==> config.mk <==
export PLATFORM = asap7
export DESIGN_NAME = pipeline_run_ctrl
export DESIGN_NICKNAME = d
export VERILOG_FILES = /design/src/rtl/pipeline_run_ctrl_pkg.sv /design/src/rtl/pipeline_run_ctrl_bp_match.sv /design/src/rtl/pipeline_run_ctrl.sv
export SDC_FILE = /design/constraint.sdc
export NUM_CORES = 1
export LEC_CHECK = 0
export BUFFER_PORTS_ARGS = -buffer_cell BUFx2_ASAP7_75t_R
export CORE_ASPECT_RATIO = 1.5
export CORE_UTILIZATION = 45
export CORNER = WC
export DETAILED_ROUTE_END_ITERATION = 10
export PLACE_DENSITY = 0.71
export SLEW_MARGIN = 20
export SYNTH_ARGS = -nofsm -noshare
export SYNTH_HDL_FRONTEND = slang
export SYNTH_SLANG_ARGS = --single-unit
export TNS_END_PERCENT = 50
==> constraint.sdc <==
# times in ps, capacitances in fF
create_clock -name i_clk -period 1480 [get_ports i_clk]
set_clock_uncertainty 15 [all_clocks]
set_input_delay 74 -clock i_clk [delete_from_list [all_inputs] [get_ports i_clk]]
set_output_delay 74 -clock i_clk [all_outputs]
set_load 5 [all_outputs]
==> src/rtl/pipeline_run_ctrl_pkg.sv <==
// Shared state/command encodings and sizing helpers for the pipeline run/stall controller.
// The UART debug command decoder imports the same encodings.
package pipeline_run_ctrl_pkg;

  typedef enum logic [2:0] {
    ST_IDLE   = 3'd0,
    ST_RUN    = 3'd1,
    ST_STEP   = 3'd2,
    ST_DRAIN  = 3'd3,
    ST_HALTED = 3'd4
  } run_state_e;

  typedef enum logic [1:0] {
    OP_STOP  = 2'b00,
    OP_RUN   = 2'b01,
    OP_STEP  = 2'b10,
    OP_CLEAR = 2'b11
  } cmd_op_e;

  // Index/counter width that never collapses to zero bits.
  function automatic int min1_clog2(input int n);
    return (n > 1) ? $clog2(n) : 1;
  endfunction

endpackage

==> src/rtl/pipeline_run_ctrl_bp_match.sv <==
// PC breakpoint slots: one address/enable register pair per slot plus an equality comparator.
// Slot writes land on the clock edge, so a write never affects the match in its own cycle.
module pipeline_run_ctrl_bp_match
  import pipeline_run_ctrl_pkg::*;
#(
  parameter int PC_W   = 10,
  parameter int NUM_BP = 2,
  parameter int IDX_W  = min1_clog2(NUM_BP)
) (
  input  logic              i_clk,
  input  logic              i_rst,
  input  logic              i_wr,
  input  logic [IDX_W-1:0]  i_idx,
  input  logic [PC_W-1:0]   i_addr,
  input  logic              i_en,
  input  logic [PC_W-1:0]   i_pc,
  output logic [NUM_BP-1:0] o_match
);

  genvar gi;
  generate
    for (gi = 0; gi < NUM_BP; gi++) begin : g_slot
      logic            r_en;
      logic [PC_W-1:0] r_addr;
      logic            w_sel;

      // Out-of-range indices (non power-of-two NUM_BP) select no slot.
      assign w_sel = i_wr & (i_idx == IDX_W'(gi));

      always_ff @(posedge i_clk or posedge i_rst) begin
        if (i_rst) begin
          r_en   <= 1'b0;
          r_addr <= '0;
        end else if (w_sel) begin
          r_en   <= i_en;
          r_addr <= i_addr;
        end
      end

      assign o_match[gi] = r_en & (r_addr == i_pc);
    end
  endgenerate

endmodule

==> src/rtl/pipeline_run_ctrl.sv <==
// Run/stall controller for the 5-stage DLX pipeline: run, single-step, PC breakpoints,
// drain-on-HALT, plus load-use stall and branch-flush gating of the PC and IF/ID latches.
module pipeline_run_ctrl
  import pipeline_run_ctrl_pkg::*;
#(
  parameter int PC_W         = 10,
  parameter int CNT_W        = 32,
  parameter int NUM_BP       = 2,
  parameter int DRAIN_CYCLES = 3,
  localparam int IDX_W       = min1_clog2(NUM_BP)
) (
  input  logic              i_clk,
  input  logic              i_rst,
  input  logic              i_cmd_valid,
  output logic              o_cmd_ready,
  input  logic [1:0]        i_cmd_op,
  input  logic              i_bp_wr,
  input  logic [IDX_W-1:0]  i_bp_idx,
  input  logic [PC_W-1:0]   i_bp_addr,
  input  logic              i_bp_en,
  input  logic [PC_W-1:0]   i_pc_if,
  input  logic              i_halt_id,
  input  logic              i_branch_taken,
  input  logic              i_mem_read_ex,
  input  logic [4:0]        i_rt_ex,
  input  logic [4:0]        i_rs_id,
  input  logic [4:0]        i_rt_id,
  output logic              o_pipe_enable,
  output logic              o_pc_write,
  output logic              o_if_id_write,
  output logic              o_if_id_flush,
  output logic              o_ctrl_bubble,
  output logic [2:0]        o_run_state,
  output logic              o_halted,
  output logic [NUM_BP-1:0] o_bp_hit,
  output logic [CNT_W-1:0]  o_cycle_count
);

  localparam int DW = min1_clog2(DRAIN_CYCLES);

  run_state_e        r_state;
  run_state_e        w_state_next;
  logic [DW-1:0]     r_drain_cnt;
  logic [DW-1:0]     w_drain_next;
  logic              r_skip_bp;
  logic [CNT_W-1:0]  r_cycle_count;
  logic [NUM_BP-1:0] r_bp_hit;

  logic [NUM_BP-1:0] w_match;
  logic [NUM_BP-1:0] w_new_hit;
  logic              w_bp_active;
  logic              w_cmd_ready;
  logic              w_accept;
  logic              w_clear;
  logic              w_start;
  logic              w_load_use;
  logic              w_stall;
  logic              w_pipe_enable;

  pipeline_run_ctrl_bp_match #(
    .PC_W   (PC_W),
    .NUM_BP (NUM_BP),
    .IDX_W  (IDX_W)
  ) u_bp_match (
    .i_clk   (i_clk),
    .i_rst   (i_rst),
    .i_wr    (i_bp_wr),
    .i_idx   (i_bp_idx),
    .i_addr  (i_bp_addr),
    .i_en    (i_bp_en),
    .i_pc    (i_pc_if),
    .o_match (w_match)
  );

  // skip_bp lets a resume step past the breakpoint it stopped on.
  assign w_bp_active = (|w_match) & ~r_skip_bp;
  assign w_cmd_ready = (r_state != ST_DRAIN);
  assign w_accept    = i_cmd_valid & w_cmd_ready;
  assign w_clear     = w_accept & (i_cmd_op == OP_CLEAR);
  assign w_load_use  = i_mem_read_ex & (i_rt_ex != 5'd0) &
                       ((i_rt_ex == i_rs_id) | (i_rt_ex == i_rt_id));
  assign w_new_hit   = ((r_state == ST_RUN) && w_bp_active) ? w_match : '0;

  always_comb begin
    w_state_next  = r_state;
    w_drain_next  = r_drain_cnt;
    w_pipe_enable = 1'b0;
    w_start       = 1'b0;
    w_stall       = 1'b0;
    o_pc_write    = 1'b0;
    o_if_id_write = 1'b0;
    o_if_id_flush = 1'b0;
    o_ctrl_bubble = 1'b0;

    case (r_state)
      ST_IDLE: begin
        if (w_accept && (i_cmd_op == OP_RUN)) begin
          w_state_next = ST_RUN;
          w_start      = 1'b1;
        end else if (w_accept && (i_cmd_op == OP_STEP)) begin
          w_state_next = ST_STEP;
          w_start      = 1'b1;
        end
      end
      ST_RUN: begin
        // Breakpoint freezes in the same cycle and outranks both HALT and STOP.
        if (w_bp_active) begin
          w_state_next = ST_IDLE;
        end else begin
          w_pipe_enable = 1'b1;
          if (i_halt_id) begin
            w_state_next = ST_DRAIN;
            w_drain_next = DW'(DRAIN_CYCLES - 1);
          end else if (w_accept && (i_cmd_op == OP_STOP)) begin
            w_state_next = ST_IDLE;
          end
        end
      end
      ST_STEP: begin
        w_pipe_enable = 1'b1;
        if (i_halt_id) begin
          w_state_next = ST_DRAIN;
          w_drain_next = DW'(DRAIN_CYCLES - 1);
        end else begin
          w_state_next = ST_IDLE;
        end
      end
      ST_DRAIN: begin
        w_pipe_enable = 1'b1;
        if (r_drain_cnt == '0) begin
          w_state_next = ST_HALTED;
        end else begin
          w_drain_next = r_drain_cnt - DW'(1);
        end
      end
      ST_HALTED: begin
        if (w_clear) begin
          w_state_next = ST_IDLE;
        end
      end
      default: begin
        w_state_next = ST_IDLE;
      end
    endcase

    w_stall       = w_pipe_enable & w_load_use;
    o_if_id_flush = w_pipe_enable & i_branch_taken & ~w_stall;
    if (w_pipe_enable && !w_stall && (r_state != ST_DRAIN)) begin
      o_pc_write    = 1'b1;
      o_if_id_write = 1'b1;
    end
    // During DRAIN the HALT sits frozen in IF/ID, so ID keeps issuing bubbles.
    o_ctrl_bubble = w_stall |
                    (w_pipe_enable & i_halt_id & ((r_state == ST_RUN) | (r_state == ST_STEP))) |
                    (r_state == ST_DRAIN);
  end

  always_ff @(posedge i_clk or posedge i_rst) begin
    if (i_rst) begin
      r_state       <= ST_IDLE;
      r_drain_cnt   <= '0;
      r_skip_bp     <= 1'b0;
      r_cycle_count <= '0;
      r_bp_hit      <= '0;
    end else begin
      r_state     <= w_state_next;
      r_drain_cnt <= w_drain_next;
      if (w_start) begin
        r_skip_bp <= 1'b1;
      end else if (w_pipe_enable) begin
        r_skip_bp <= 1'b0;
      end
      if (w_clear) begin
        r_cycle_count <= '0;
      end else if (w_pipe_enable && (r_cycle_count != '1)) begin
        r_cycle_count <= r_cycle_count + CNT_W'(1);
      end
      r_bp_hit <= (w_clear ? '0 : r_bp_hit) | w_new_hit;
    end
  end

  assign o_cmd_ready   = w_cmd_ready;
  assign o_pipe_enable = w_pipe_enable;
  assign o_run_state   = r_state;
  assign o_halted      = (r_state == ST_HALTED);
  assign o_bp_hit      = r_bp_hit;
  assign o_cycle_count = r_cycle_count;

endmodule

==> summary.md, run 1 <==
| Metric | Value |
|---|---|
| Most frequent cells in the layout | `BUFx2, DFFASRHQNx1, TIEHIx1` |
| Routed length on M4 | `93 um` |
| RSZ-0062 raised after global routing | `no` |
| Status | `finished, final reports clean` |
| F_max | `1167 MHz` |
| Chip Width | `about 12 um` |
| Worst setup path class | `register to primary output` |
| Share of cells above drive strength 1 | `0.3799` |
| Dpl ws | `728.4 ps` |
| WL/cell | `about 1.9 um` |
| Path depth of the worst reg2reg path | `8` |
| Ys async rst share | `1.000` |
| TritonCTS clock tree | `done` |
| Wl on M2 | `438 um` |
| Number of synthesized register bits | `a little over 60` |
| Worst setup SP type | `register` |
| FP Rows | `52` |
| Post-CTS Repair Setup Buffers | `0` |
| Num CTS Buffers | `9` |
| Tot GR Track Use | `0.08872` |
| Clk slew on worst S/H paths | `32 ps` |
| CTS resizes | `0` |
| Slew at the pin with the worst max-slew slack | `roughly 200 ps` |
| Vias | `between 4000 and 5000` |
| Via density | `6.611` |
| Vias in the first global route | `4586` |
| Synth Flop Type | `DFFASRHQNx1` |
| Hold path cells | `3` |
| Commonest non-fill, non-tap cell in the layout | `BUFx2` |
| Effective utilization at floorplan | `0.4619` |
| CTS root buffer | `BUFx4` |
| Syn. warnings | `1` |
| Num ports | `90` |
| CTS H-tree lvls | `3` |
| First-pass GRT wire length | `2169 um` |
| Antenna Cells | `0` |
| Total of max-cap violations | `0` |
| Post-layout net count | `629` |
| Max Slew Vio Count | `0` |
| Syn avg cell area | `0.1425 um^2` |
| Layout overhead on the synthesized area | `22.10%` |
| Post-layout instance area | `74.82 um^2` |
| Port Buf Inserts | `89` |
| Max VDD drop | `about 0.69 mV` |
| HP Start | `i_halt_id` |
| Hold Path End | `r_drain_cnt[0]$_DFFE_PP0P_` |
| Hold WS | `a little under 8 ps` |
| HP Class | `input port to register` |
| Die Y | `16.29 um` |
| Setup crit end kind | `primary output` |
| Synth cell types | `37` |
| CTS max path bufs | `2` |
| Crit Reg-Reg Startpoint | `u_bp_match.g_slot[0].r_addr[5]$_DFFE_PP0P_` |
| Gp weighted congestion | `0.5381` |
| Largest net degree at the start of global routing | `39` |
| DRT iter0 DRCs | `123` |
| Leak | `0.7388 uW` |
| WL M3 | `759 um` |
| CORE AREA | `between 100 and 150 um^2` |
| Sequential-to-total area share from yosys stat | `0.3835` |
| Die Area | `187.8 um^2` |
| Drt total wl | `1343 um` |
| Crit-path max FO | `26` |
| Cells after Synth | `430` |
| Final WS setup | `623.4 ps` |
| Rel. slew slack | `0.3780` |
| Detailed placement HPWL | `1042 um` |
| RR Endpoint | `o_cycle_count[10]$_DFFE_PP0P_` |
| Total gr overflow | `0` |
| R2r setup slk | `740 ps` |
| Fin. Hold Viols | `0` |
| Residual DRC | `0` |
| Critical path origin | `u_bp_match.g_slot[0].r_addr[5]$_DFFE_PP0P_` |
| Min Tclk post-route | `approximately 860 ps` |
| Antenna Violating Nets Remaining | `0` |
| Power density over cell area | `1874 nW/um^2` |
| Worst-skew pair later-pin latency | `90 ps` |
| Final setup fails | `0` |
| Uppermost layer routed | `M5` |
| Placed instance area | `72.05 um^2` |
| Crit share post-route | `0.5788` |
| Setup TNS | `0 ps` |
| Worst Path Required | `1391 ps` |
| Total Power | `140.2 uW` |
| Cell Area, Synth | `61.28 um^2` |
| # hold bufs at CTS | `1` |
| Pre-antenna DRT Iters | `3` |
| Total clock sinks | `62` |
| CP Data Arrival Time | `approximately 770 ps` |
-- kinds of logic (layout without fill, tap and decap cells) --
| logic type | after synthesis | after routing | share of synthesized area |
|---|---|---|---|
| and+or+nand+nor | 169 | 169 | 0.2684 |
| AOI/OAI and AO/OA | 85 | 85 | 0.1927 |
| buffers and inverters | 82 | 178 | 0.07352 |
| DFF | 62 | 62 | 0.3835 |
| xor gates and xnor gates | 31 | 31 | 0.08113 |
| other | 1 | 62 | 0.0007138 |
-- sequential cells by signal (all words and copies together), names as in the netlist --
register	flops
o_cycle_count	32
u_bp_match.g_slot.r_addr	20
o_run_state	3
o_bp_hit	2
r_drain_cnt	2
u_bp_match.g_slot.r_en	2
r_skip_bp	1
-- metal layers --
| metal | up-vias | track usage |
|---|---|---|
| M1 | 1744 | - |
| M2 | 2556 | 0.1650 |
| M3 | 210 | 0.2066 |
| M4 | 58 | 0.02878 |
| M5 | 0 | 0.02753 |
| M6 | 0 | 0 |
| M7 | - | 0 |
-- layout make-up --
class | count | area (um^2)
fillers | 730 | 57.85
tie cells | 62 | 2.712
repair buffers | 107 | 7.888
inverters | 56 | 2.493
clock buffers | 14 | 1.881
well taps | 104 | 3.033
flip-flops and latches | 62 | 23.50
multi-input cells | 285 | 33.23
clock inverters | 1 | 0.08748
-- cells in the mapped netlist, types with 12 or more instances --
cell / count / area share
OA21x2: 24 / 0.040
XNOR2x2: 16 / 0.042
OR3x1: 23 / 0.033
OR4x1: 15 / 0.025
AND3x1: 24 / 0.034
AO21x1: 15 / 0.021
NOR2x1: 12 / 0.017
DFFASRHQNx1: 62 / 0.38
BUFx2: 20 / 0.024
NAND2x1: 42 / 0.060
INVx1: 55 / 0.039
OR5x1: 12 / 0.023
XOR2x2: 15 / 0.039
-- report_power, final --
part / total, uW / internal (uW) / switching [uW]
logic: 65.7 / 25.8 / 39.3
registers: 41.7 / 35.9 / 5.64
clock network: 32.8 / 18.9 / 13.9
total: 140 / 80.7 / 58.8
-- worst max-delay path by stage --
| stage | end | slack (ps) | cells after the start |
|---|---|---|---|
| after global placement | o_if_id_write | 736 | 9 |
| final | o_if_id_write | 623 | 8 |
| after CTS | o_pc_write | 628 | 8 |
| after global routing | o_pc_write | 595 | 8 |
| after detailed placement | o_pc_write | 728 | 9 |
| after floorplan | o_pc_write | 851 | 9 |
-- stage by stage --
stage / util / std cells
2_1_floorplan: - / 491
3_3_place_gp: 0.5413 / 663
3_5_place_dp: 0.5431 / 665
4_1_cts: 0.5585 / 681
5_1_grt: 0.5640 / 691
6_report: 0.5640 / 691
-- worst max-delay path: stages, from the launching register on --
cell	delay (ps)
DFFASRHQNx1	103
XOR2x2	63
AND4x1	45
AND5x1	67
OA31x2	106
INVx2	85
BUFx2	100
AND3x1	49
BUFx2	44
Note: power is estimated with default switching activity, not from simulation.
==> run 2, diff against run 1 <==
- clock period: 1480 -> 856 ps (I/O delays scaled with it)
==> run 2 against run 1 <==
Against the previous run: count of clock-buffer cells in the layout grew 1; register-to-register slack lost 520 ps; sequential share of layout area shrank 0.66 points; non-clock buffer count grew 20; sequential power grew 72%; flip-flop and latch count is the same; combinational power grew 84%.
==> summary.md, run 2 (same netlist as run 1, synthesis figures left out) <==
| Metric | Value |
|---|---|
| Layout overhead on the synthesized area | `24.72%` |
| Die Y | `16.29 um` |
| Die Area | `between 150 and 200 um^2` |
| Effective utilization at floorplan | `0.4619` |
| Vias | `4648` |
| Post-layout net count | `649` |
| Detailed placement HPWL | `approximately 1000 um` |
| CTS H-tree lvls | `3` |
| Rel. slew slack | `0.3018` |
| Share of cells above drive strength 1 | `0.4013` |
| CTS max path bufs | `2` |
| TritonCTS clock tree | `done` |
| Hold WS | `13.26 ps` |
| R2r setup slk | `217 ps` |
| RSZ-0062 raised after global routing | `no` |
| Final setup fails | `0` |
| Tot GR Track Use | `0.08893` |
| Antenna Cells | `0` |
| Total clock sinks | `62` |
| Clk slew on worst S/H paths | `32 ps` |
| Max VDD drop | `about 1.3 mV` |
| WL/cell | `1.892 um` |
| Post-CTS Repair Setup Buffers | `0` |
| Crit share post-route | `0.7471` |
| Power density over cell area | `3248 nW/um^2` |
| Status | `finished, final reports clean` |
| Drt total wl | `1347 um` |
| Largest net degree at the start of global routing | `39` |
| First-pass GRT wire length | `2162 um` |
| HP Class | `input port to asynchronous set/reset pin` |
| F_max | `1564 MHz` |
| Min Tclk post-route | `639.5 ps` |
| Num ports | `90` |
| Via density | `6.528` |
| Setup crit end kind | `register` |
| Gp weighted congestion | `0.5384` |
| Commonest non-fill, non-tap cell in the layout | `BUFx2` |
| CORE AREA | `132.7 um^2` |
| Worst setup path class | `register to register` |
| Total gr overflow | `0` |
| Pre-antenna DRT Iters | `4` |
| Sequential fraction of design power | `0.289` |
| Gate power share | `0.488` |
| Port Buf Inserts | `89` |
| Sw Share | `0.4152` |
| CTS resizes | `0` |
| CTS root buffer | `BUFx4` |
| Worst setup SP type | `register` |
| Internal Pwr Total | `144.4 uW` |
| Max FFs per register | `32` |
| Residual DRC | `0` |
| Vias in the first global route | `about 4600` |
| Max Slew Vio Count | `0` |
| Worst Path Required | `902 ps` |
| CP Data Arrival Time | `a little under 700 ps` |
| Worst-skew pair later-pin latency | `91 ps` |
| Slew at the pin with the worst max-slew slack | `roughly 220 ps` |
| Setup TNS | `0 ps` |
| DRT iter0 DRCs | `48` |
| Clock share of power | `0.223` |
| Fill count | `733` |
| Most frequent cells in the layout | `BUFx2, DFFASRHQNx1, TIEHIx1` |
| Total of max-cap violations | `0` |
| Fin. Hold Viols | `0` |
| Chip Width | `between 10 and 15 um` |
| Antenna Violating Nets Remaining | `0` |
| Leak | `0.7578 uW` |
| P_sw | `103.0 uW` |
| Num CTS Buffers | `9` |
| Crit-path max FO | `14` |
| FP Rows | `52` |
-- run 2: worst paths after layout --
check / from / end / depth (start not counted)
max: o_cycle_count[0]$_DFFE_PP0P_ / o_cycle_count[25]$_DFFE_PP0P_ / 7
min: i_rst / u_bp_match.g_slot[1].r_addr[8]$_DFFE_PP0P_ / 4
max reg2reg: o_cycle_count[0]$_DFFE_PP0P_ / o_cycle_count[25]$_DFFE_PP0P_ / 7
min reg2reg: o_cycle_count[10]$_DFFE_PP0P_ / o_cycle_count[10]$_DFFE_PP0P_ / 1
max in group asynchronous: i_rst / o_cycle_count[17]$_DFFE_PP0P_ / 5
min in group i_clk: i_bp_addr[4] / u_bp_match.g_slot[0].r_addr[4]$_DFFE_PP0P_ / 4
-- run 2: per-stage QoR --
stage	total power, uW	setup WS, ps	cell area (um^2)	std cells	util
floorplan	169.5	258.2	63.95	491	-
global placement	185.3	237.0	71.89	664	0.5419
detailed placement	186.3	219.3	71.89	664	0.5419
CTS	243.0	186.1	76.02	710	0.5730
global route	256.5	199.5	76.43	712	0.5760
finish	248.2	216.5	76.43	712	0.5760
-- run 2: layout make-up --
cell class / count / area [um^2] / share of cell area
clock inverters: 1 / 0.08748 / 0.001145
inverters: 56 / 2.493 / 0.03262
clock buffers: 15 / 1.852 / 0.02423
multi-input cells: 285 / 33.23 / 0.4348
repair buffers: 127 / 9.521 / 0.1246
well taps: 104 / 3.033 / 0.03968
flip-flops and latches: 62 / 23.50 / 0.3075
tie cells: 62 / 2.712 / 0.03548
-- run 2: timing repair --
item	in CTS	in global routing
endpoints found under the setup margin	0	0
hold buffers	30	0
hold endpoints to repair	55	0
-- run 2: layer usage --
metal / wire, um / vias to the layer above / global-route usage / share of wire
M7: 0 / - / 0 / 0
M4: 102 / 60 / 0.02285 / 0.076
M1: - / 1785 / - / -
M3: 758 / 252 / 0.2107 / 0.56
M6: 0 / 0 / 0 / 0
M5: 57 / 0 / 0.03255 / 0.042
M2: 428 / 2551 / 0.1617 / 0.32
-- run 2: critical path: stages (launching register included) --
cell and delay, ps:
DFFASRHQNx1 122, OR4x1 100, NOR2x1 48, AND2x2 53
AND3x1 111, BUFx2 85, OR3x1 36, AND3x1 37
-- run 2: power by group through the flow --
stage                     clock network [uW]  registers [uW]  logic [uW]
after floorplan                            0            71.3        98.2
after global placement                     0            72.8         112
after detailed placement                   0            73.0         113
after CTS                               55.9            71.7         115
after global routing                    58.0            72.4         126
final                                   55.4            71.8         121
==> run 3, diff against run 2 <==
- clock period: 856 -> 595 ps (I/O delays scaled with it)
==> run 3 against run 2 <==
Against the previous run: sequential power up 42%; worst setup slack worse by 200 ps; via count up 3.9%; final area up 2.4%; cell count up 2.8%; hold slack worse by 9.0 ps; wire length up 4.2%; die area unchanged; critical path depth up 1; critical path type is now register to primary output; largest cell class unchanged; highest routed layer unchanged.
==> summary.md, run 3 (same netlist as run 1, synthesis figures left out) <==
| Metric | Value |
|---|---|
| Area of the multi-input gates | `33.23 um^2` |
| Slew at the pin with the worst max-slew slack | `227.3 ps` |
| Effective utilization at floorplan | `0.4619` |
| Buf/Inv on CP | `3` |
| Num CTS Buffers | `9` |
| Commonest non-fill, non-tap cell in the layout | `BUFx2` |
| Sw Share | `0.4090` |
| CTS max path bufs | `2` |
| Clock share of power | `0.220` |
| Detailed placement HPWL | `1080 um` |
| Power density over cell area | `4791 nW/um^2` |
| Clk slew on worst S/H paths | `31 ps` |
| GR Util M3 | `0.2195` |
| Total gr overflow | `0` |
| M2 usage | `0.1703` |
| WL/cell | `~1.9 um` |
| Vias | `~4800` |
| Max VDD drop | `1.582 mV` |
| F_max | `1732 MHz` |
| Internal Pwr Total | `220.8 uW` |
| Worst setup SP type | `register` |
| Layout overhead on the synthesized area | `27.67%` |
| Gate power share | `0.506` |
| CORE AREA | `132.7 um^2` |
| M4 Use GR | `0.02095` |
| RSZ-0062 raised after global routing | `no` |
| Largest net degree at the start of global routing | `50` |
| Share of cells above drive strength 1 | `0.4204` |
| Crit-path max FO | `10` |
| Num ports | `90` |
| Total Power | `around 370 uW` |
| Worst Path Required | `550 ps` |
| CTS H-tree lvls | `3` |
| Slowest CP cell | `DFFASRHQNx1` |
| Gp weighted congestion | `0.5564` |
| Worst-skew pair later-pin latency | `89 ps` |
| Path depth of the worst reg2reg path | `7` |
| Drt total wl | `1404 um` |
| Post-layout net count | `669` |
| Pre-antenna DRT Iters | `4` |
| Placed instance area | `73.03 um^2` |
| CTS root buffer | `BUFx4` |
| Final setup fails | `0` |
| Cell class contributing the biggest share of worst-path delay | `simple AND/OR/NAND/NOR gates` |
| Rel. slew slack | `0.2898` |
| Crit. path cell count | `8` |
| RR Endpoint | `o_cycle_count[10]$_DFFE_PP0P_` |
| Cells after DPL | `677` |
| Most frequent cells in the layout | `BUFx2, DFFASRHQNx1, TIEHIx1` |
| TritonCTS clock tree | `done` |
| Antenna Cells | `0` |
| Status | `finished, final reports clean` |
| CP cell instances | `XOR2x2 > AND4x1 > AND5x1 > OA31x2 > INVx3 > BUFx16f > AND3x1 > BUFx3` |
| Die Y | `16.29 um` |
| CP Data Arrival Time | `533 ps` |
| Chip Width | `11.53 um` |
| Vias in the first global route | `4752` |
| Fin util | `0.5897` |
| DRT iter0 DRCs | `84` |
| Residual DRC | `0` |
| Total clock sinks | `62` |
| First-pass GRT wire length | `2244 um` |
| Global route hottest layer | `M3` |
| Max Slew Vio Count | `0` |
| Setup crit end kind | `primary output` |
| Sequential cell area | `23.50 um^2` |
| Final non-filler cell total | `732` |
| Crit share post-route | `0.9706` |
| Leak | `0.7944 uW` |
| Crit Reg-Reg Startpoint | `o_cycle_count[19]$_DFFE_PP0P_` |
| Min Tclk post-route | `577.5 ps` |
| Delay of the slowest critical-path stage | `103 ps` |
| Port Buf Inserts | `89` |
| Fill count | `approximately 710` |
| Die Area | `187.8 um^2` |
| Tot GR Track Use | `0.09221` |
| FP Rows | `52` |
| Via density | `6.594` |
| R2r setup slk | `18 ps` |
| Fin. Hold Viols | `0` |
| Post-layout instance area | `between 70 and 80 um^2` |
| HP Class | `input port to register` |
| Sequential fraction of design power | `0.273` |
| Total of max-cap violations | `0` |
| Worst setup path class | `register to primary output` |
| Max FFs per register | `32` |
| Antenna Violating Nets Remaining | `0` |
| Hold WS | `4.269 ps` |
| Critical path origin | `u_bp_match.g_slot[0].r_addr[3]$_DFFE_PP0P_` |
| Setup crit end | `o_if_id_write` |
| P_sw | `153.3 uW` |
run 3: changes by cell type in the layout (fill, tap and decap cells not counted), moves of 2 or more:
cell and change:
BUFx10 -2, BUFx8 +2, BUFx2 +14, INVx3 +2, BUFx3 +3
run 3: timing repair:
| action | CTS | global route |
|---|---|---|
| pin swaps | 0 | 3 |
| gates cloned | 0 | 1 |
| hold buffers | 30 | 0 |
| setup endpoints to repair | 3 | 3 |
| hold endpoints to repair | 75 | 0 |
| resized for setup | 2 | 5 |
| setup buffers | 4 | 4 |
run 3: final cells by class:
class,instances,area share
clock inverter,1,0.0009318
multi-input combinational,285,0.4247
timing repair buffer,147,0.1435
clock buffer,15,0.02497
inverter,56,0.03205
tap,104,0.03876
sequential,62,0.3004
tie,62,0.03466
run 3: stage by stage:
stage | setup TNS, ps | setup slack [ps]
floorplan | 0 | 10.23
global placement | 0 | 43.28
detailed placement | 0 | 34.76
CTS | -5.915 | -3.076
global route | 0 | 1.580
finish | 0 | 17.51
run 3: worst min-delay path by stage:
stage,from,end,slack (ps),cells after the start
floorplan,i_bp_en,u_bp_match.g_slot[0].r_en$_DFFE_PP0P_,30,1
global placement,i_bp_addr[9],u_bp_match.g_slot[0].r_addr[9]$_DFFE_PP0P_,57,2
detailed placement,i_bp_addr[9],u_bp_match.g_slot[1].r_addr[9]$_DFFE_PP0P_,57,2
CTS,i_bp_wr,u_bp_match.g_slot[0].r_addr[2]$_DFFE_PP0P_,3,3
global route,i_bp_wr,u_bp_match.g_slot[0].r_addr[5]$_DFFE_PP0P_,5,3
finish,i_bp_wr,u_bp_match.g_slot[0].r_addr[3]$_DFFE_PP0P_,4,3
run 3: layer usage:
metal | vias up | part of all wire | wire length (um)
M6 | 0 | 0 | 0
M3 | 277 | 0.58 | 812
M7 | - | 0 | 0
M1 | 1825 | - | -
M2 | 2662 | 0.30 | 423
M4 | 63 | 0.075 | 105
M5 | 0 | 0.044 | 62
run 3: tightest hold or removal path: stages:
cell,delay (ps)
BUFx2,24
NAND2x1,33
OA21x2,46
run 3: power by group through the flow:
stage,clock [uW],combinational (uW),sequential (uW)
after floorplan,0,141,103
after global placement,0,168,104
after detailed placement,0,170,104
after CTS,83.5,177,102
after global routing,86.2,197,103
final,82.6,190,102
